This design was run with a modified .lib file in place of the original IHP SG13G2 PDK's. Gate delays, capacitances and power were changed (see the excerpt below), so these are not the results of the original IHP SG13G2. The PDK's .lef, .gds and wire RC files are unchanged.

[src/rtl/instruction_invalidation_queue_pkg.sv]
// Shared types for the instruction invalidation queue.
package instruction_invalidation_queue_pkg;

   localparam int INV_ADDR_W = 30;

   // Word address of an invalidation request.
   typedef logic [31:2] inv_addr_t;

   // Width of an occupancy counter able to hold 0..depth.
   function automatic int inv_count_w(input int depth);
      return $clog2(depth) + 1;
   endfunction

endpackage

[src/rtl/instruction_invalidation_queue_fifo.sv]
// Storage FIFO for the invalidation queue: DEPTH entries (power of two),
// registered occupancy count, no fall-through. Push and pop may coincide.
module instruction_invalidation_queue_fifo
   import instruction_invalidation_queue_pkg::*;
#(
   parameter int DEPTH      = 4,
   parameter int DATA_WIDTH = INV_ADDR_W
) (
   input  logic                          clk,
   input  logic                          rst,
   input  logic                          push,
   input  logic                          pop,
   input  logic [DATA_WIDTH-1:0]         wr_data,
   output logic [DATA_WIDTH-1:0]         rd_data,
   output logic [inv_count_w(DEPTH)-1:0] count
);

   localparam int PW = $clog2(DEPTH);
   localparam int CW = inv_count_w(DEPTH);

   logic [DATA_WIDTH-1:0] mem_q [DEPTH];
   logic [PW-1:0]         wr_ptr_q, wr_ptr_d;
   logic [PW-1:0]         rd_ptr_q, rd_ptr_d;
   logic [CW-1:0]         count_q, count_d;

   // Next pointers and count; pointers wrap naturally since DEPTH is a power of two.
   always_comb begin
      wr_ptr_d = wr_ptr_q;
      rd_ptr_d = rd_ptr_q;
      count_d  = count_q;
      if (push) wr_ptr_d = wr_ptr_q + PW'(1);
      if (pop)  rd_ptr_d = rd_ptr_q + PW'(1);
      case ({push, pop})
         2'b10:   count_d = count_q + CW'(1);
         2'b01:   count_d = count_q - CW'(1);
         default: count_d = count_q;
      endcase
   end

   // Pointer and count registers.
   always_ff @(posedge clk or posedge rst) begin
      if (rst) begin
         wr_ptr_q <= '0;
         rd_ptr_q <= '0;
         count_q  <= '0;
      end else begin
         wr_ptr_q <= wr_ptr_d;
         rd_ptr_q <= rd_ptr_d;
         count_q  <= count_d;
      end
   end

   // Entry storage; contents are meaningless while empty so no reset is needed.
   always_ff @(posedge clk) begin
      if (push) mem_q[wr_ptr_q] <= wr_data;
   end

   assign rd_data = mem_q[rd_ptr_q];
   assign count   = count_q;

endmodule

[src/rtl/instruction_invalidation_queue.sv]
// Invalidation request queue: buffers word-address invalidations from the
// distributor and issues them one at a time to the I-cache/fetch engine,
// waiting for each completion before issuing the next.
// Optional feature macro: INV_QUEUE_COALESCE_EN -- drop a request that
// matches the most recently pushed entry while that entry is still queued.
module instruction_invalidation_queue
   import instruction_invalidation_queue_pkg::*;
#(
   parameter int DEPTH = 4
) (
   input  logic      clk,
   input  logic      rst,
   input  inv_addr_t in_inv_addr,
   input  logic      in_inv_valid,
   output logic      in_inv_ready,
   output logic      in_inv_outstanding,
   output inv_addr_t out_inv_addr,
   output logic      out_inv_valid,
   input  logic      out_inv_completed
);

   localparam int CW = inv_count_w(DEPTH);

   typedef enum logic [1:0] {IDLE, ISSUE, WAIT} inv_queue_state_t;

   inv_queue_state_t state_q, state_d;
   inv_addr_t        out_addr_q, out_addr_d;

   logic [CW-1:0] fifo_count;
   inv_addr_t     fifo_rd_data;
   logic          fifo_full, fifo_empty;
   logic          accept, coalesce, enq, pop;

   assign fifo_full  = (fifo_count == CW'(DEPTH));
   assign fifo_empty = (fifo_count == '0);

   // Ready comes from the registered count only, so a same-cycle pop never opens it.
   assign in_inv_ready = !rst && !fifo_full;
   assign accept       = in_inv_valid && in_inv_ready;
   assign enq          = accept && !coalesce;

`ifdef INV_QUEUE_COALESCE_EN
   inv_addr_t last_q, last_d;

   // Merge only against a still-queued newest entry; if that lone entry leaves
   // this cycle it is going in flight, so the new request must be kept.
   always_comb begin
      coalesce = accept && !fifo_empty && (in_inv_addr == last_q)
                 && !((fifo_count == CW'(1)) && pop);
      last_d   = last_q;
      if (enq) last_d = in_inv_addr;
   end

   // Address of the most recently enqueued entry.
   always_ff @(posedge clk or posedge rst) begin
      if (rst) last_q <= '0;
      else     last_q <= last_d;
   end
`else
   assign coalesce = 1'b0;
`endif

   instruction_invalidation_queue_fifo #(
      .DEPTH      (DEPTH),
      .DATA_WIDTH (INV_ADDR_W)
   ) u_fifo (
      .clk     (clk),
      .rst     (rst),
      .push    (enq),
      .pop     (pop),
      .wr_data (in_inv_addr),
      .rd_data (fifo_rd_data),
      .count   (fifo_count)
   );

   // Issue FSM: pop the head into the address register whenever we move to ISSUE.
   always_comb begin
      state_d    = state_q;
      pop        = 1'b0;
      out_addr_d = out_addr_q;
      case (state_q)
         IDLE: begin
            if (!fifo_empty) begin
               pop     = 1'b1;
               state_d = ISSUE;
            end
         end
         ISSUE, WAIT: begin
            if (out_inv_completed) begin
               if (!fifo_empty) begin
                  pop     = 1'b1;
                  state_d = ISSUE;
               end else begin
                  state_d = IDLE;
               end
            end else begin
               state_d = WAIT;
            end
         end
         default: state_d = IDLE;
      endcase
      if (pop) out_addr_d = fifo_rd_data;
   end

   // FSM state and issued-address registers.
   always_ff @(posedge clk or posedge rst) begin
      if (rst) begin
         state_q    <= IDLE;
         out_addr_q <= '0;
      end else begin
         state_q    <= state_d;
         out_addr_q <= out_addr_d;
      end
   end

   assign out_inv_valid      = (state_q == ISSUE);
   assign out_inv_addr       = out_addr_q;
   assign in_inv_outstanding = !fifo_empty || (state_q != IDLE);

   // A completion with nothing in flight is ignored by the FSM; flag it in simulation.
   always @(posedge clk) begin
      if (!rst && state_q == IDLE)
         assert (!out_inv_completed)
            else $warning("out_inv_completed seen while idle; ignored");
   end

endmodule
[config.mk]
export PLATFORM = ihp-sg13g2
export DESIGN_NAME = instruction_invalidation_queue
export DESIGN_NICKNAME = d
export VERILOG_FILES = /design/src/rtl/instruction_invalidation_queue_pkg.sv /design/src/rtl/instruction_invalidation_queue_fifo.sv /design/src/rtl/instruction_invalidation_queue.sv
export SDC_FILE = /design/constraint.sdc
export NUM_CORES = 1
export LEC_CHECK = 0
export ABC_AREA = 1
export BUFFER_PORTS_ARGS = -buffer_cell sg13g2_buf_2
export CAP_MARGIN = 10
export CORE_MARGIN = 25
export CORE_UTILIZATION = 50
export CTS_CLUSTER_DIAMETER = 120
export DETAILED_ROUTE_END_ITERATION = 6
export HOLD_SLACK_MARGIN = 0.06
export LIB_FILES = /design/modified/sg13g2_stdcell_typ_1p20V_25C.lib
export PLACE_DENSITY_LB_ADDON = 0.05
export SLEW_MARGIN = 20
export SYNTH_ARGS = -nofsm -noshare
export SYNTH_HDL_FRONTEND = slang
export SYNTH_HIERARCHICAL = 1
export SYNTH_SLANG_ARGS = --single-unit
[constraint.sdc]
create_clock -name clk -period 1.8 [get_ports clk]
set_clock_uncertainty 0.05 [all_clocks]
set_input_delay 0.18 -clock clk [delete_from_list [all_inputs] [get_ports clk]]
set_output_delay 0.18 -clock clk [all_outputs]
set_load 0.03 [all_outputs]
[ihp-sg13g2_excerpts/config.mk]
# Excerpt of ihp-sg13g2/config.mk
# A value set with ?= is a default, which the design's own settings replace.
export DONT_USE_CELLS += \
sg13g2_lgcp_1 \
sg13g2_sighold \
sg13g2_slgcp_1 \
sg13g2_dfrbp_2
export CORE_MARGIN ?= 17.5
export PLACE_DENSITY ?= 0.65
export MIN_ROUTING_LAYER    ?= Metal2
export MAX_ROUTING_LAYER    ?= Metal5
[ihp-sg13g2_excerpts/tech.lef]
# Excerpt of ihp-sg13g2/lef/sg13g2_tech.lef
LAYER Metal1
  TYPE ROUTING ;
  DIRECTION HORIZONTAL ;
  PITCH 0.42 ;
  WIDTH 0.16 ;
END Metal1
LAYER Metal2
  TYPE ROUTING ;
  DIRECTION VERTICAL ;
  PITCH 0.48 ;
  WIDTH 0.20 ;
END Metal2
LAYER Metal3
  TYPE ROUTING ;
  DIRECTION HORIZONTAL ;
  PITCH 0.42 ;
  WIDTH 0.20 ;
END Metal3
LAYER Metal4
  TYPE ROUTING ;
  DIRECTION VERTICAL ;
  PITCH 0.48 ;
  WIDTH 0.20 ;
END Metal4
LAYER Metal5
  TYPE ROUTING ;
  DIRECTION HORIZONTAL ;
  PITCH 0.42 ;
  WIDTH 0.20 ;
END Metal5
# Excerpt of ihp-sg13g2/lef/sg13g2_stdcell.lef
SITE CoreSite
  CLASS CORE ;
  SIZE 0.48 BY 3.78 ;
END CoreSite
[ihp-sg13g2_excerpts/setRC.tcl]
# Excerpt of ihp-sg13g2/setRC.tcl
# kohm/um and pF/um, for estimates until the routed wires are extracted.
set_layer_rc -layer Metal2 -resistance 2.53519E-03 -capacitance 1.69121E-04
set_layer_rc -layer Metal3 -resistance 1.54329E-03 -capacitance 1.82832E-04
set_layer_rc -layer Metal4 -resistance 6.31424E-04 -capacitance 1.66454E-04
set_layer_rc -layer Metal5 -resistance 6.84051E-04 -capacitance 8.57431E-05
set_wire_rc -signal -resistance 2.07259E-03 -capacitance 1.73072E-04
set_wire_rc -clock -resistance 2.48603E-03 -capacitance 1.44812E-04
[ihp-sg13g2_excerpts/modified/cells.lib]
/* modified .lib: these are not the original PDK's values */
/* Excerpt of the modified library that the flow read. It holds, for a selection of cell families,
   the type with the most total area after synthesis (run 1). It also covers part of the worst setup
   path after synthesis (run 1). Delay tables are given for some arcs of that path, cut to the rows
   and columns near its slews and loads. Of an arc's conditions, only those that set its delay on
   the path are kept. Further tables are examples, with their first few index points only.
   Everything else is left out. */
/* /design/modified/sg13g2_stdcell_typ_1p20V_25C.lib (modified) */
library (sg13g2_stdcell_typ_1p20V_25C) {
  delay_model : table_lookup;
  capacitive_load_unit (1,pf);
  leakage_power_unit : "1pW";
  time_unit : "1ns";
  voltage_unit : "1V";
  input_threshold_pct_fall : 50;
  input_threshold_pct_rise : 50;
  nom_voltage : 1.2;
  output_threshold_pct_fall : 50;
  output_threshold_pct_rise : 50;
  slew_lower_threshold_pct_fall : 20;
  slew_lower_threshold_pct_rise : 20;
  slew_upper_threshold_pct_fall : 80;
  slew_upper_threshold_pct_rise : 80;
  power_lut_template (POWER_7x7ds1) {
    variable_1 : input_transition_time;
    variable_2 : total_output_net_capacitance;
  }
  lu_table_template (TIMING_DELAY_7x7ds1) {
    variable_1 : input_net_transition;
    variable_2 : total_output_net_capacitance;
  }
  power_lut_template (passive_POWER_7x1ds1) {
    variable_1 : input_transition_time;
  }
  cell (sg13g2_a21oi_2) {
    area : 14.5152;
    cell_leakage_power : 199.183;
    pin (Y) {
      direction : "output";
      function : "!((A1*A2)+B1)";
      timing () {
        related_pin : "B1";
        timing_sense : negative_unate;
        timing_type : combinational;
        when : "(A1 * !A2)";
        cell_rise (TIMING_DELAY_7x7ds1) {
          index_1 ("0.0186, 0.0966, 0.174");
          index_2 ("0.001, 0.0468");
          values ( \
            "0.0434151, 0.191374", \
            "0.0713386, 0.229429", \
            "0.0876624, 0.266042" \
          );
        }
      }
      internal_power () {
        related_pin : "B1";
        rise_power (POWER_7x7ds1) {
          index_1 ("0.0186, 0.0966, 0.174");
          index_2 ("0.001, 0.0468, 0.078");
          values ( \
            "0.00263218, 0.00323773, 0.00318837", \
            "0.00262404, 0.00297581, 0.00294444", \
            "0.00290193, 0.00283071, 0.002918" \
          );
        }
      }
    }
    pin (A1) {
      direction : "input";
      capacitance : 0.00453417;
    }
    pin (A2) {
      direction : "input";
      capacitance : 0.00474262;
    }
    pin (B1) {
      direction : "input";
      capacitance : 0.00439929;
    }
  }
  cell (sg13g2_and2_1) {
    area : 9.072;
    cell_leakage_power : 224.304;
    pin (X) {
      direction : "output";
      function : "(A*B)";
      timing () {
        related_pin : "A";
        timing_sense : positive_unate;
        timing_type : combinational;
        cell_rise (TIMING_DELAY_7x7ds1) {
          index_1 ("0.174, 0.3294, 0.6408");
          index_2 ("0.001, 0.0234, 0.039");
          values ( \
            "0.11363, 0.180685, 0.222346", \
            "0.141993, 0.211819, 0.253246", \
            "0.179811, 0.256536, 0.297863" \
          );
        }
      }
    }
    pin (A) {
      direction : "input";
      capacitance : 0.00244086;
    }
    pin (B) {
      direction : "input";
      capacitance : 0.00243468;
    }
  }
  cell (sg13g2_buf_16) {
    area : 45.36;
    cell_leakage_power : 2147.35;
    pin (X) {
      direction : "output";
      function : "A";
      timing () {
        related_pin : "A";
        timing_sense : positive_unate;
        timing_type : combinational;
        cell_rise (TIMING_DELAY_7x7ds1) {
          index_1 ("0.0186, 0.0966, 0.174");
          index_2 ("0.001, 0.3744, 0.624");
          values ( \
            "0.0654844, 0.152032, 0.203584", \
            "0.109524, 0.197468, 0.24891", \
            "0.13809, 0.228393, 0.279608" \
          );
        }
      }
    }
    pin (A) {
      direction : "input";
      capacitance : 0.0126169;
    }
  }
  cell (sg13g2_dfrbpq_1) {
    area : 48.9888;
    cell_leakage_power : 801.51;
    pin (Q) {
      direction : "output";
      function : "IQ";
      timing () {
        related_pin : "CLK";
        timing_sense : non_unate;
        timing_type : rising_edge;
        cell_rise (TIMING_DELAY_7x7ds1) {
          index_1 ("0.0186, 0.0966");
          index_2 ("0.001, 0.0234, 0.039");
          values ( \
            "0.187574, 0.265867, 0.317846", \
            "0.23266, 0.311642, 0.363761" \
          );
        }
      }
    }
    pin (CLK) {
      direction : "input";
      capacitance : 0.00293586;
      internal_power () {
        rise_power (passive_POWER_7x1ds1) {
          index_1 ("0.0186, 0.0966");
          values ( \
            "0.00596527, 0.00575667" \
          );
        }
      }
    }
    pin (D) {
      direction : "input";
      capacitance : 0.0015048;
    }
    pin (RESET_B) {
      direction : "input";
      capacitance : 0.00539186;
    }
    ff (IQ,IQN) {
      clear : "RESET_B'";
      clocked_on : "CLK";
      next_state : "D";
    }
  }
  cell (sg13g2_inv_1) {
    area : 5.4432;
    cell_leakage_power : 52.2927;
    pin (Y) {
      direction : "output";
      function : "!(A)";
      timing () {
        related_pin : "A";
        timing_sense : negative_unate;
        timing_type : combinational;
        cell_rise (TIMING_DELAY_7x7ds1) {
          index_1 ("0.0186, 0.0966");
          index_2 ("0.001, 0.0234, 0.039");
          values ( \
            "0.0238551, 0.0984804, 0.148639", \
            "0.0462067, 0.14776, 0.199917" \
          );
        }
      }
    }
    pin (A) {
      direction : "input";
      capacitance : 0.00255203;
    }
  }
  cell (sg13g2_nand2_1) {
    area : 7.2576;
    cell_leakage_power : 133.243;
    pin (Y) {
      direction : "output";
      function : "!(A*B)";
    }
    pin (A) {
      direction : "input";
      capacitance : 0.00317452;
    }
    pin (B) {
      direction : "input";
      capacitance : 0.00327593;
    }
  }
  cell (sg13g2_nand2_2) {
    area : 10.8864;
    pin (Y) {
      direction : "output";
      function : "!(A*B)";
      timing () {
        related_pin : "A";
        timing_sense : negative_unate;
        timing_type : combinational;
        cell_fall (TIMING_DELAY_7x7ds1) {
          index_1 ("0.0186, 0.0966");
          index_2 ("0.001, 0.0468, 0.078");
          values ( \
            "0.0460799, 0.213288, 0.323675", \
            "0.0807826, 0.282009, 0.393737" \
          );
        }
      }
    }
    pin (A) {
      direction : "input";
      capacitance : 0.00615078;
    }
    pin (B) {
      direction : "input";
      capacitance : 0.00628444;
    }
  }
  cell (sg13g2_nor2_2) {
    area : 10.8864;
    cell_leakage_power : 174.154;
    pin (Y) {
      direction : "output";
      function : "!(A+B)";
      timing () {
        related_pin : "B";
        timing_sense : negative_unate;
        timing_type : combinational;
        cell_rise (TIMING_DELAY_7x7ds1) {
          index_1 ("0.0966, 0.174");
          index_2 ("0.001, 0.0234");
          values ( \
            "0.0603543, 0.155893", \
            "0.0727108, 0.189087" \
          );
        }
      }
      internal_power () {
        related_pin : "B";
        rise_power (POWER_7x7ds1) {
          index_1 ("0.0186, 0.0966");
          index_2 ("0.001, 0.0234, 0.039");
          values ( \
            "0.00249921, 0.00297456, 0.00303287", \
            "0.00247081, 0.00264008, 0.00270636" \
          );
        }
      }
    }
    pin (A) {
      direction : "input";
      capacitance : 0.00475872;
    }
    pin (B) {
      direction : "input";
      capacitance : 0.00459554;
    }
  }
  cell (sg13g2_o21ai_1) {
    area : 9.072;
    cell_leakage_power : 208.956;
    pin (Y) {
      direction : "output";
      function : "!((A1+A2)*B1)";
      timing () {
        related_pin : "A1";
        timing_sense : negative_unate;
        timing_type : combinational;
        cell_rise (TIMING_DELAY_7x7ds1) {
          index_1 ("0.0186, 0.0966");
          index_2 ("0.001, 0.0234");
          values ( \
            "0.0688467, 0.230336", \
            "0.0982087, 0.263713" \
          );
        }
      }
    }
    pin (A1) {
      direction : "input";
      capacitance : 0.00320297;
    }
    pin (A2) {
      direction : "input";
      capacitance : 0.00317357;
    }
    pin (B1) {
      direction : "input";
      capacitance : 0.00304915;
    }
  }
  cell (sg13g2_tiehi) {
    area : 7.2576;
    cell_leakage_power : 72.002;
    pin (L_HI) {
      direction : "output";
      function : "1";
    }
  }
  cell (sg13g2_xnor2_1) {
    area : 14.5152;
    cell_leakage_power : 264.883;
    pin (Y) {
      direction : "output";
      function : "!(A^B)";
      timing () {
        related_pin : "A";
        timing_sense : non_unate;
        timing_type : combinational;
        cell_rise (TIMING_DELAY_7x7ds1) {
          index_1 ("0.0186, 0.0966");
          index_2 ("0.001, 0.0234, 0.039");
          values ( \
            "0.0630995, 0.216241, 0.320563", \
            "0.0950478, 0.253556, 0.3583" \
          );
        }
      }
    }
    pin (A) {
      direction : "input";
      capacitance : 0.00567801;
    }
    pin (B) {
      direction : "input";
      capacitance : 0.00513919;
    }
  }
}
(results with the modified .lib)
## Cells and area after synthesis (run 1), for the excerpt's cell types

Cells by type:

| library cell | count | area (um^2) |
|---|---|---|
| dfrbpq_1 | 159 | 7789.2 |
| a21oi_2 | 129 | 1872.5 |
| nor2_2 | 95 | 1034.2 |
| o21ai_1 | 91 | 825.6 |
| buf_16 | 13 | 589.7 |
| inv_1 | 67 | 364.7 |
| xnor2_1 | 5 | 72.6 |
| and2_1 | 4 | 36.3 |
| nand2_1 | 4 | 29.0 |
| nand2_2 | 1 | 10.9 |
| tiehi | 1 | 7.3 |
| other types (11) | 245 | 2429.5 |
| all cells | 814 | 15061.3 |

## Worst setup path after synthesis (run 1), arc by arc

No wires, ideal clock.

| start of the path | value |
|---|---|
| path kind | reg-to-reg |
| launch clock arrival | 0.0000 ns |

Arcs:

| library cell | pins | transitions | input slew (ns) | fanout | load (pF) | arc delay (ns) |
|---|---|---|---|---|---|---|
| dfrbpq_1 | CLK -> Q | rise -> rise | 0.0000 | 5 | 0.0178 | 0.2355 |
| nor2_1 | B -> Y | rise -> fall | 0.0980 | 1 | 0.0024 | 0.0563 |
| a21oi_1 | A1 -> Y | fall -> rise | 0.0358 | 2 | 0.0324 | 0.2572 |
| and2_1 | A -> X | rise -> rise | 0.3141 | 1 | 0.0128 | 0.1759 |
| buf_16 | A -> X | rise -> rise | 0.0679 | 5 | 0.0272 | 0.0995 |
| nand2_2 | A -> Y | rise -> fall | 0.0270 | 3 | 0.0141 | 0.0986 |
| nor2_2 | B -> Y | fall -> rise | 0.0994 | 1 | 0.0064 | 0.0842 |
| buf_8 | A -> X | rise -> rise | 0.0687 | 6 | 0.0578 | 0.1201 |
| buf_16 | A -> X | rise -> rise | 0.0511 | 10 | 0.0472 | 0.0946 |
| nor2_2 | B -> Y | rise -> fall | 0.0317 | 1 | 0.0043 | 0.0322 |
| a21oi_2 | B1 -> Y | fall -> rise | 0.0280 | 1 | 0.0015 | 0.0484 |

| end of the path | value |
|---|---|
| arrival | 1.3024 ns |
| data required time | 1.6046 ns |
| path slack | 0.3022 ns |

(results with the modified .lib)
==> results.yml, run 1 <==
outcome:
  outcome: "finished, violations left"
  violated_checks: "max-fanout violations"
worst_setup_path:
  path_common_cell: "sg13g2_buf_4"
  worst_ep_required_time_ns: 1.57
  critical_path.startpoint_type: "flop"
  worst_path_arrival_time_ns: 1.44
  worst_setup_path_end_kind: "output pin"
  critical_path.max_fanout: 8
  cp_num_buf_inv: 4
  worst_path_dominant_cell_family: "buffers and inverters"
  critical_path.slowest_cell: "sg13g2_dfrbpq_1"
  startpoint_to_endpoint_class_of_the_critical_path: "reg -> out"
  worst_path_largest_cell_delay_ns: 0.21
  worst-r2r-setup-slack_ns: 0.14
  crit_path_cell_trace: "buf_2, nor3_2, buf_8, buf_4, nand2_1, buf_4"
route:
  metal3_routed_wl_um: 11700
  post-route-drc-count: 0
  drtAntennaViolNets: 0
  drt-pass1-iter-count: 4
  route.detailed.vias_per_inst: 5.44
  routed_wirelength_um: 26600
  drtIter0Drc: 239
  wl_per_cell_um: 23.6
  wl_metal2_um: 14400
  vias: 6147
  metal4_layer_wire_length_in_the_routed_design_um: 530
logic_synthesis:
  avgSynthCellArea_um2: 18.5
  synthDistinctLibCells: 22
  synth_largest_area_cell: "sg13g2_dfrbpq_1"
  synth_sequential_area_ratio_pct: 51.7
  netlist_area_mm2: 0.0151
  synth_cells: 814
  yosysTopAreaCellShare_pct: 51.7
  ys.warnings.count: 4
  post_synth_main_area_contributors: "sg13g2_dfrbpq_1, sg13g2_a21oi_2, sg13g2_nor2_2"
  yosys_register_bits: 159
finish:
  share_of_post_route_cells_with_drive_strength_above_1_pct: 32.9
  final_design_area_no_fill_mm2: 0.0181
  num_antenna_cells: 0
  final.fill_count: 1523
  layout.nets: 1165
  area_delta_synth_final_pct: 20.2
  utilization_pct: 61.6
  fin_cells: 1130
timing:
  clock.fmax_mhz: 598
  timing.final.max_slew_violations: 0
  drv_fanout: 1
  relSlewSlack_pct: 88.1
  min_period_over_period_pct: 92.9
  setup_viol: 0
  final_hold_viol_count: 0
  post_route_minimum_period_ns: 1.67
  tightestPinTransition_ns: 0.297
job:
  max_cap_viol_count: 0
die:
  io-pin-count: 67
  placeableCoreArea_mm2: 0.0294
  start_util_pct: 51.2
  tapcell.inserted: 0
  die_width_um: 224
  core.rowCount: 45
  die-area_mm2: 0.0500
  die_height_um: 224
cts:
  worst_setup_hold_path_clk_slew_ns: 0.03
  numClockSinks: 159
  clockRootBuffer: "sg13g2_buf_8"
  clk-insertion-delay-late_ns: 0.40
  cts_tree: "built"
  number_of_buffers_created_by_cts: 49
  cts_max_path_buffers: 3
  htree_num_levels: 5
grt:
  initial_antenna_violation_count: 0
  vias_in_the_first_global_route: 6491
  grtUsageTotal_pct: 7.14
  first_pass_grt_wire_length_um: 42100
  grt_max_degree: 17
  globalRouteOverflowTotal: 0
pwr:
  power-per-cell-area_mw_per_mm2: 656
  p_leak_nw: 1080
  vdd_drop_max_uv: 11800
place:
  dp.cells: 1041
  numPortBuffers: 66
  gp_congestion: 0.506
  hpwl_um: 20500
  placed_area_mm2: 0.0160
min_path:
  hp-class: "in -> reg"
-- flip-flops by register name, summed over array words and instances (netlist names) --
register	count
out_inv_addr	30
u_fifo/mem_q	120
u_fifo/count	3
state_q	2
u_fifo/rd_ptr_q	2
u_fifo/wr_ptr_q	2
-- report_power, final --
part / switching [mW] / internal (mW)
clock: 1.07 / 2.09
sequential: 0.682 / 3.89
combinational: 2.72 / 1.42
-- cells in the mapped netlist --
master           number
sg13g2_dfrbpq_1     159
sg13g2_a21oi_2      129
sg13g2_nor2_2        95
sg13g2_o21ai_1       91
sg13g2_nor2_1        70
sg13g2_inv_1         67
sg13g2_a21oi_1       55
sg13g2_nor3_1        32
sg13g2_nor2b_1       31
sg13g2_buf_8         23
sg13g2_buf_2         15
sg13g2_buf_16        13
sg13g2_buf_1         12
sg13g2_xnor2_1        5
sg13g2_and2_1         4
sg13g2_nand2_1        4
sg13g2_xor2_1         3
sg13g2_inv_2          2
sg13g2_inv_4          1
sg13g2_nand2_2        1
sg13g2_nor3_2         1
sg13g2_tiehi          1
-- final timing paths --
| check | startpoint | end | depth (start not counted) |
|---|---|---|---|
| setup / recovery | u_fifo/count[0] | in_inv_outstanding | 6 |
| hold / removal | rst | u_fifo/wr_ptr_q[0] | 4 |
| setup reg to reg | u_fifo/count[1] | u_fifo/mem_q[1][4] | 9 |
| hold reg to reg | out_inv_addr[10] | out_inv_addr[10] | 2 |
| max in group asynchronous | rst | out_inv_addr[7] | 4 |
| min in group asynchronous | rst | u_fifo/count[1] | 2 |
-- logic make-up (layout without fill, tap and decap cells) --
family                 Yosys count  in the layout  synth area share, %
buffers and inverters          133            330                 11.6
AND/OR/NAND/NOR                238            238                 14.6
XOR/XNOR                         8              8                0.771
AO/OA/AOI/OAI                  275            275                 21.2
other                            1            120               0.0482
flip-flops                     159            159                 51.7
-- worst min-delay path: cells and delay by family --
kind / cells / cell delay [ns]
buffers and inverters: 1 / 0.08
AOI/OAI and AO/OA: 1 / 0.06
xor gates and xnor gates: 1 / 0.08
and+or+nand+nor: 1 / 0.12
-- cell type report --
| class | instances | area [µm²] | area share (%) |
|---|---|---|---|
| Inverter | 70 | 390 | 2.15 |
| Timing Repair Buffer | 210 | 2020 | 11.1 |
| Multi-Input combinational cell | 521 | 5520 | 30.5 |
| Sequential cell | 159 | 7790 | 43.0 |
| Tie cell | 120 | 871 | 4.81 |
| Clock buffer | 50 | 1520 | 8.39 |
-- per-layer routing --
| layer | up-vias | GRT usage (%) | share of wire [%] |
|---|---|---|---|
| Metal5 | - | 0 | 0 |
| Metal4 | 0 | 0.103 | 2.0 |
| Metal3 | 68 | 11.4 | 44 |
| Metal2 | 2760 | 17.8 | 54 |
| Metal1 | 3319 | - | - |
-- stage by stage --
stage	TNS [ns]	total power, mW	worst slack, ns	hold slack, ns
after floorplan	0	7.59	0.302	0.198
after global placement	0	8.50	0.0532	0.264
after detailed placement	0	8.70	0.0187	0.268
after CTS	0	12.0	0.0472	0.0727
after global routing	-0.00325	12.8	-0.00325	0.120
final	0	11.9	0.127	0.123
-- placed cells by master, fill, tap and decap left out --
master | synthesis | layout
sg13g2_inv_2 | 2 | 2
sg13g2_tiehi | 1 | 120
sg13g2_nor3_1 | 32 | 32
sg13g2_nand2_2 | 1 | 1
sg13g2_buf_16 | 13 | 16
sg13g2_nor3_2 | 1 | 1
sg13g2_nand2_1 | 4 | 4
sg13g2_dlygate4sd3_1 | 0 | 32
sg13g2_and2_2 | 0 | 1
sg13g2_a21oi_1 | 55 | 55
sg13g2_o21ai_1 | 91 | 91
sg13g2_nor2_2 | 95 | 95
sg13g2_inv_1 | 67 | 67
sg13g2_dfrbpq_1 | 159 | 159
sg13g2_inv_4 | 1 | 1
sg13g2_buf_4 | 0 | 5
sg13g2_xor2_1 | 3 | 3
sg13g2_buf_2 | 15 | 87
sg13g2_buf_1 | 12 | 86
sg13g2_nor2_1 | 70 | 70
sg13g2_and2_1 | 4 | 3
sg13g2_a21oi_2 | 129 | 129
sg13g2_buf_8 | 23 | 34
sg13g2_nor2b_1 | 31 | 31
sg13g2_xnor2_1 | 5 | 5
-- repair_timing --
item | CTS | global route
gates resized for setup | 4 | 11
endpoints found under the hold margin | 117 | 1
pin swaps | 1 | 4
setup endpoints to repair | 2 | 72
setup buffers | 1 | 6
hold buffers | 31 | 1
Note: power is estimated with default switching activity, not from simulation.
==> run 2: changes to the inputs <==
--- a/config.mk
+++ b/config.mk
@@ -14,2 +14,3 @@
 export DETAILED_ROUTE_END_ITERATION = 6
+export GPL_TIMING_DRIVEN = 0
 export HOLD_SLACK_MARGIN = 0.06
@@ -22 +23,2 @@
 export SYNTH_SLANG_ARGS = --single-unit
+export TNS_END_PERCENT = 20
--- a/constraint.sdc
+++ b/constraint.sdc
@@ -4,2 +4,2 @@
 set_output_delay 0.18 -clock clk [all_outputs]
-set_load 0.03 [all_outputs]
+set_load 0.005 [all_outputs]
(results with the modified .lib)
==> run 2 against run 1 <==
The run still ends with max-fanout violations unresolved. Largest cell class unchanged. Global-route usage is 1.3 points higher. Clock power about the same. Die area stayed put. Sequential share of layout area shrank 2.2 points. Combinational power increased by 8.7%. Clock-buffer cell count did not move. Maximum frequency is 1.2% lower. Non-clock buffer count rose by 13.
==> results.yml, run 2 (same netlist as run 1, synthesis figures left out) <==
die:
  die_height_um: 224
  core.rowCount: 45
  tapcell.inserted: 0
  io-pin-count: 67
  die-area_mm2: 0.0500
  placeableCoreArea_mm2: 0.0294
  start_util_pct: 51.2
  die_width_um: 224
finish:
  most_common_library_cell_in_the_layout_ignoring_fill_and_taps: "sg13g2_dfrbpq_1"
  layout.nets: 1178
  layout_common_cells: "sg13g2_dfrbpq_1, sg13g2_a21oi_2, sg13g2_tiehi"
  share_of_post_route_cells_with_drive_strength_above_1_pct: 37.2
  area_delta_synth_final_pct: 26.6
  num_antenna_cells: 0
  largest-register: "u_fifo/mem_q"
  largest_register_ff_count: 120
  fin_cells: 1143
cts:
  cts_max_path_buffers: 3
  cts_tree: "built"
  clockRootBuffer: "sg13g2_buf_8"
  number_of_buffers_created_by_cts: 49
  worst_setup_hold_path_clk_slew_ns: 0.03
  htree_num_levels: 5
  numClockSinks: 159
  clk-insertion-delay-late_ns: 0.40
timing:
  drv_fanout: 1
  setup_viol: 0
  relSlewSlack_pct: 84.3
  timing.final.max_slew_violations: 0
  clock.fmax_mhz: 590
  tightestPinTransition_ns: 0.394
  final_hold_viol_count: 0
  post_route_minimum_period_ns: 1.69
  min_period_over_period_pct: 94.1
worst_setup_path:
  critical_path.startpoint_type: "flop"
  worst_setup_path_end_kind: "flop"
  cp_num_buf_inv: 6
  critical_path.slowest_cell: "sg13g2_dfrbpq_1"
  critical_path.max_fanout: 8
  startpoint_to_endpoint_class_of_the_critical_path: "reg -> reg"
  worst-r2r-setup-slack_ns: 0.11
  worst_path_arrival_time_ns: 1.88
  crit_path_cell_trace: "nor2_1, a21oi_1, and2_1, buf_16, inv_4, nor2_2, inv_2, nor2_2, buf_8, buf_16, buf_1, nor2_1, a21oi_1"
  worst_path_dominant_cell_family: "buffers and inverters"
  worst_ep_required_time_ns: 1.99
  worst_path_largest_cell_delay_ns: 0.27
pwr:
  vdd_drop_max_uv: 8990
  p_total_mw: 12.2
  p_leak_nw: 1050
  power-per-cell-area_mw_per_mm2: 639
route:
  drtAntennaViolNets: 0
  metal3_routed_wl_um: 14400
  routed_wirelength_um: 31600
  metal4_layer_wire_length_in_the_routed_design_um: 841
  post-route-drc-count: 0
  drtIter0Drc: 331
  wl_metal2_um: 16400
  route.detailed.vias_per_inst: 5.55
  drt-pass1-iter-count: 4
  vias: 6341
  wl_per_cell_um: 27.7
place:
  gp_congestion: 0.496
  dp.cells: 1060
  numPortBuffers: 66
  hpwl_um: 23600
job:
  max_cap_viol_count: 0
grt:
  globalRouteOverflowTotal: 0
  first_pass_grt_wire_length_um: 48300
  vias_in_the_first_global_route: 6786
  initial_antenna_violation_count: 0
  grtUsageTotal_pct: 8.45
  grt_max_degree: 17
outcome:
  outcome: "finished, violations left"
  violated_checks: "max-fanout violations"
min_path:
  hp-class: "in -> reg"
-- run 2: cell types whose count changed in the layout (fill, tap and decap cells not counted), sizes merged --
cell	previous run	this run
buf	228	242
dlygate4sd3	32	31
-- run 2: worst min-delay path, stage by stage --
cell and delay [ns]:
sg13g2_buf_2 0.06, sg13g2_and2_1 0.09, sg13g2_buf_16 0.10, sg13g2_xor2_1 0.07
-- run 2: timing repair --
item,in CTS,in global routing
gates resized for setup,7,22
gates cloned,0,0
pin swaps,1,2
endpoints found under the hold margin,120,0
hold buffers,31,0
setup buffers,1,1
endpoints found under the setup margin,25,96
-- run 2: worst paths after layout --
path | from | end | depth (start not counted)
setup / recovery | u_fifo/count[1] | u_fifo/mem_q[2][24] | 13
hold / removal | in_inv_valid | u_fifo/wr_ptr_q[0] | 4
setup reg to reg | u_fifo/count[1] | u_fifo/mem_q[2][24] | 13
hold reg to reg | out_inv_addr[16] | out_inv_addr[16] | 2
max in group asynchronous | rst | state_q[0] | 6
min in group asynchronous | rst | u_fifo/count[1] | 2
-- run 2: per-stage QoR --
step	setup slack [ns]	hold WS [ns]	TNS, ns	cell area [µm²]	util [%]
final	0.106	0.101	0	19100	64.9
after global routing	-0.0156	0.0744	-0.0156	19100	64.9
after CTS	0.00267	0.0805	0	19000	64.7
after detailed placement	-0.0404	0.267	-0.0671	17000	57.7
after global placement	0.0269	0.263	0	16500	56.2
after floorplan	0.445	0.198	0	15900	-
-- run 2: where the power goes --
part | internal (mW) | switching, mW
clock | 2.09 | 1.10
sequential | 3.89 | 0.593
combinational | 1.73 | 2.77
-- run 2: cell type report --
class | instances | area [µm²]
fill | 1477 | 10300
sequential | 159 | 7790
multi-input combinational | 521 | 5530
timing repair buffer | 160 | 1610
clock buffer | 50 | 1520
buffer | 63 | 1360
tie | 120 | 871
inverter | 70 | 390
-- run 2: layer usage --
metal / track usage (%) / share of wire, % / vias up
Metal5: 0 / 0 / -
Metal4: 0.448 / 2.7 / 0
Metal3: 13.9 / 45 / 103
Metal2: 20.1 / 52 / 2891
Metal1: - / - / 3347
==> run 3: changes to the inputs <==
- REMOVE_ABC_BUFFERS: not set -> 1
(results with the modified .lib)
==> run 3 against run 2 <==
The run still ends with max-fanout violations unresolved. Sequential power about the same. Non-clock buffer count is 29 lower. Global-route usage is 0.62 points lower. Critical path type unchanged. Largest power group is now registers.
==> results.yml, run 3 (same netlist as run 1, synthesis figures left out) <==
cts:
  clk-insertion-delay-late_ns: 0.40
  numClockSinks: 159
  cts_max_path_buffers: 3
  clockRootBuffer: "sg13g2_buf_8"
  cts_tree: "built"
  worst_setup_hold_path_clk_slew_ns: 0.03
  htree_num_levels: 5
  number_of_buffers_created_by_cts: 49
worst_setup_path:
  worst_setup_path_end_kind: "flop"
  worst_ep_required_time_ns: 2.00
  critical_path.startpoint_type: "flop"
  critical_path.max_fanout: 8
  startpoint_to_endpoint_class_of_the_critical_path: "reg -> reg"
  worst_path_arrival_time_ns: 1.89
route:
  drtIter0Drc: 339
  drtAntennaViolNets: 0
  route.detailed.vias_per_inst: 5.57
  post-route-drc-count: 0
  drt-pass1-iter-count: 4
  vias: 6207
  routed_wirelength_um: 29200
  wl_per_cell_um: 26.2
finish:
  share_of_post_route_cells_with_drive_strength_above_1_pct: 34.9
  layout.nets: 1149
  final_design_area_no_fill_mm2: 0.0181
  num_antenna_cells: 0
  largest_register_ff_count: 120
  area_delta_synth_final_pct: 20.2
  largest-register: "u_fifo/mem_q"
  final.fill_count: 1520
  most_common_library_cell_in_the_layout_ignoring_fill_and_taps: "sg13g2_dfrbpq_1"
  layout_common_cells: "sg13g2_dfrbpq_1, sg13g2_a21oi_2, sg13g2_tiehi"
place:
  gp_congestion: 0.484
  placed_area_mm2: 0.0159
  numPortBuffers: 66
  pre_cts_ws_ns: -0.775
  hpwl_um: 21700
die:
  core.rowCount: 45
  tapcell.inserted: 0
  io-pin-count: 67
  placeableCoreArea_mm2: 0.0294
  die_height_um: 224
  start_util_pct: 51.2
  die-area_mm2: 0.0500
  die_width_um: 224
timing:
  tns_ns: 0
  tightestPinTransition_ns: 0.416
  post_route_minimum_period_ns: 1.69
  clock.fmax_mhz: 591
  postLayoutSetupSlackWorst_ns: 0.107
  min_period_over_period_pct: 94.0
  final_hold_viol_count: 0
  relSlewSlack_pct: 83.4
  rsz_0062_raised_after_global_routing: "true"
  drv_fanout: 1
  timing.final.max_slew_violations: 0
  setup_viol: 0
grt:
  grt_max_degree: 17
  grtUsageTotal_pct: 7.83
  vias_in_the_first_global_route: 6594
  globalRouteOverflowTotal: 0
  initial_antenna_violation_count: 0
  first_pass_grt_wire_length_um: 45300
outcome:
  outcome: "finished, violations left"
  violated_checks: "max-fanout violations"
pwr:
  p_leak_nw: 1080
  power-per-cell-area_mw_per_mm2: 646
  vdd_drop_max_uv: 9620
min_path:
  hp-class: "in -> reg"
job:
  max_cap_viol_count: 0
-- run 3: area by class of cell --
class	instances	area, µm²	share of cell area [%]
flip-flops and latches	159	7790	43.0
multi-input cells	521	5540	30.6
repair buffers	194	1990	11.0
clock buffers	50	1520	8.39
tie cells	120	871	4.81
inverters	70	390	2.15
-- run 3: timing repair --
| action | 4_1_cts | 5_1_grt |
|---|---|---|
| hold buffers | 32 | 0 |
| resized for setup | 35 | 26 |
| hold endpoints to repair | 122 | 0 |
| setup buffers | 1 | 2 |
| endpoints found under the setup margin | 108 | 76 |
| pin swaps | 2 | 2 |
| cloned | 0 | 0 |
-- run 3: per-layer routing --
| layer | GRT usage [%] | vias up | routed length (µm) |
|---|---|---|---|
| Metal3 | 12.1 | 76 | 12300 |
| Metal1 | - | 3280 | - |
| Metal4 | 0.387 | 2 | 499 |
| Metal2 | 19.6 | 2849 | 16300 |
| Metal5 | 0 | - | 18 |
-- run 3: worst paths after layout --
check                            startpoint             endpoint  slack (ns)  cells after the start
setup reg to reg            u_fifo/count[1]  u_fifo/mem_q[1][27]        0.11                     10
hold reg to reg            out_inv_addr[19]     out_inv_addr[19]        0.27                      2
setup / recovery            u_fifo/count[1]  u_fifo/mem_q[1][27]        0.11                     10
max in group asynchronous               rst     out_inv_addr[23]        0.61                      5
min in group asynchronous               rst      u_fifo/count[0]        0.21                      2
hold / removal                          rst   u_fifo/wr_ptr_q[0]        0.09                      4
-- run 3: worst max-delay path, stage by stage, from the launching register on --
cell	delay, ns
sg13g2_dfrbpq_1	0.28
sg13g2_nor2_1	0.06
sg13g2_a21oi_1	0.09
sg13g2_and2_2	0.16
sg13g2_nand2_2	0.16
sg13g2_nor2_2	0.20
sg13g2_buf_8	0.16
sg13g2_buf_4	0.16
sg13g2_buf_8	0.13
sg13g2_nor2_2	0.04
sg13g2_a21oi_2	0.06
-- run 3: where the power goes --
part	internal [mW]	switching (mW)
clock network	2.09	1.07
logic	1.43	2.58
registers	3.89	0.620
total	7.42	4.28
-- run 3: per-stage QoR --
step           hold WS, ns  std cells  total power, mW  utilization [%]
6_report            0.0930       1114             11.7             61.6
4_1_cts             0.0628       1113             11.7             61.3
3_3_place_gp         0.261        936             8.03             51.6
3_5_place_dp         0.264       1032             8.42             54.0
5_1_grt             0.0766       1114             12.6             61.6
2_1_floorplan        0.198        870             6.92                -
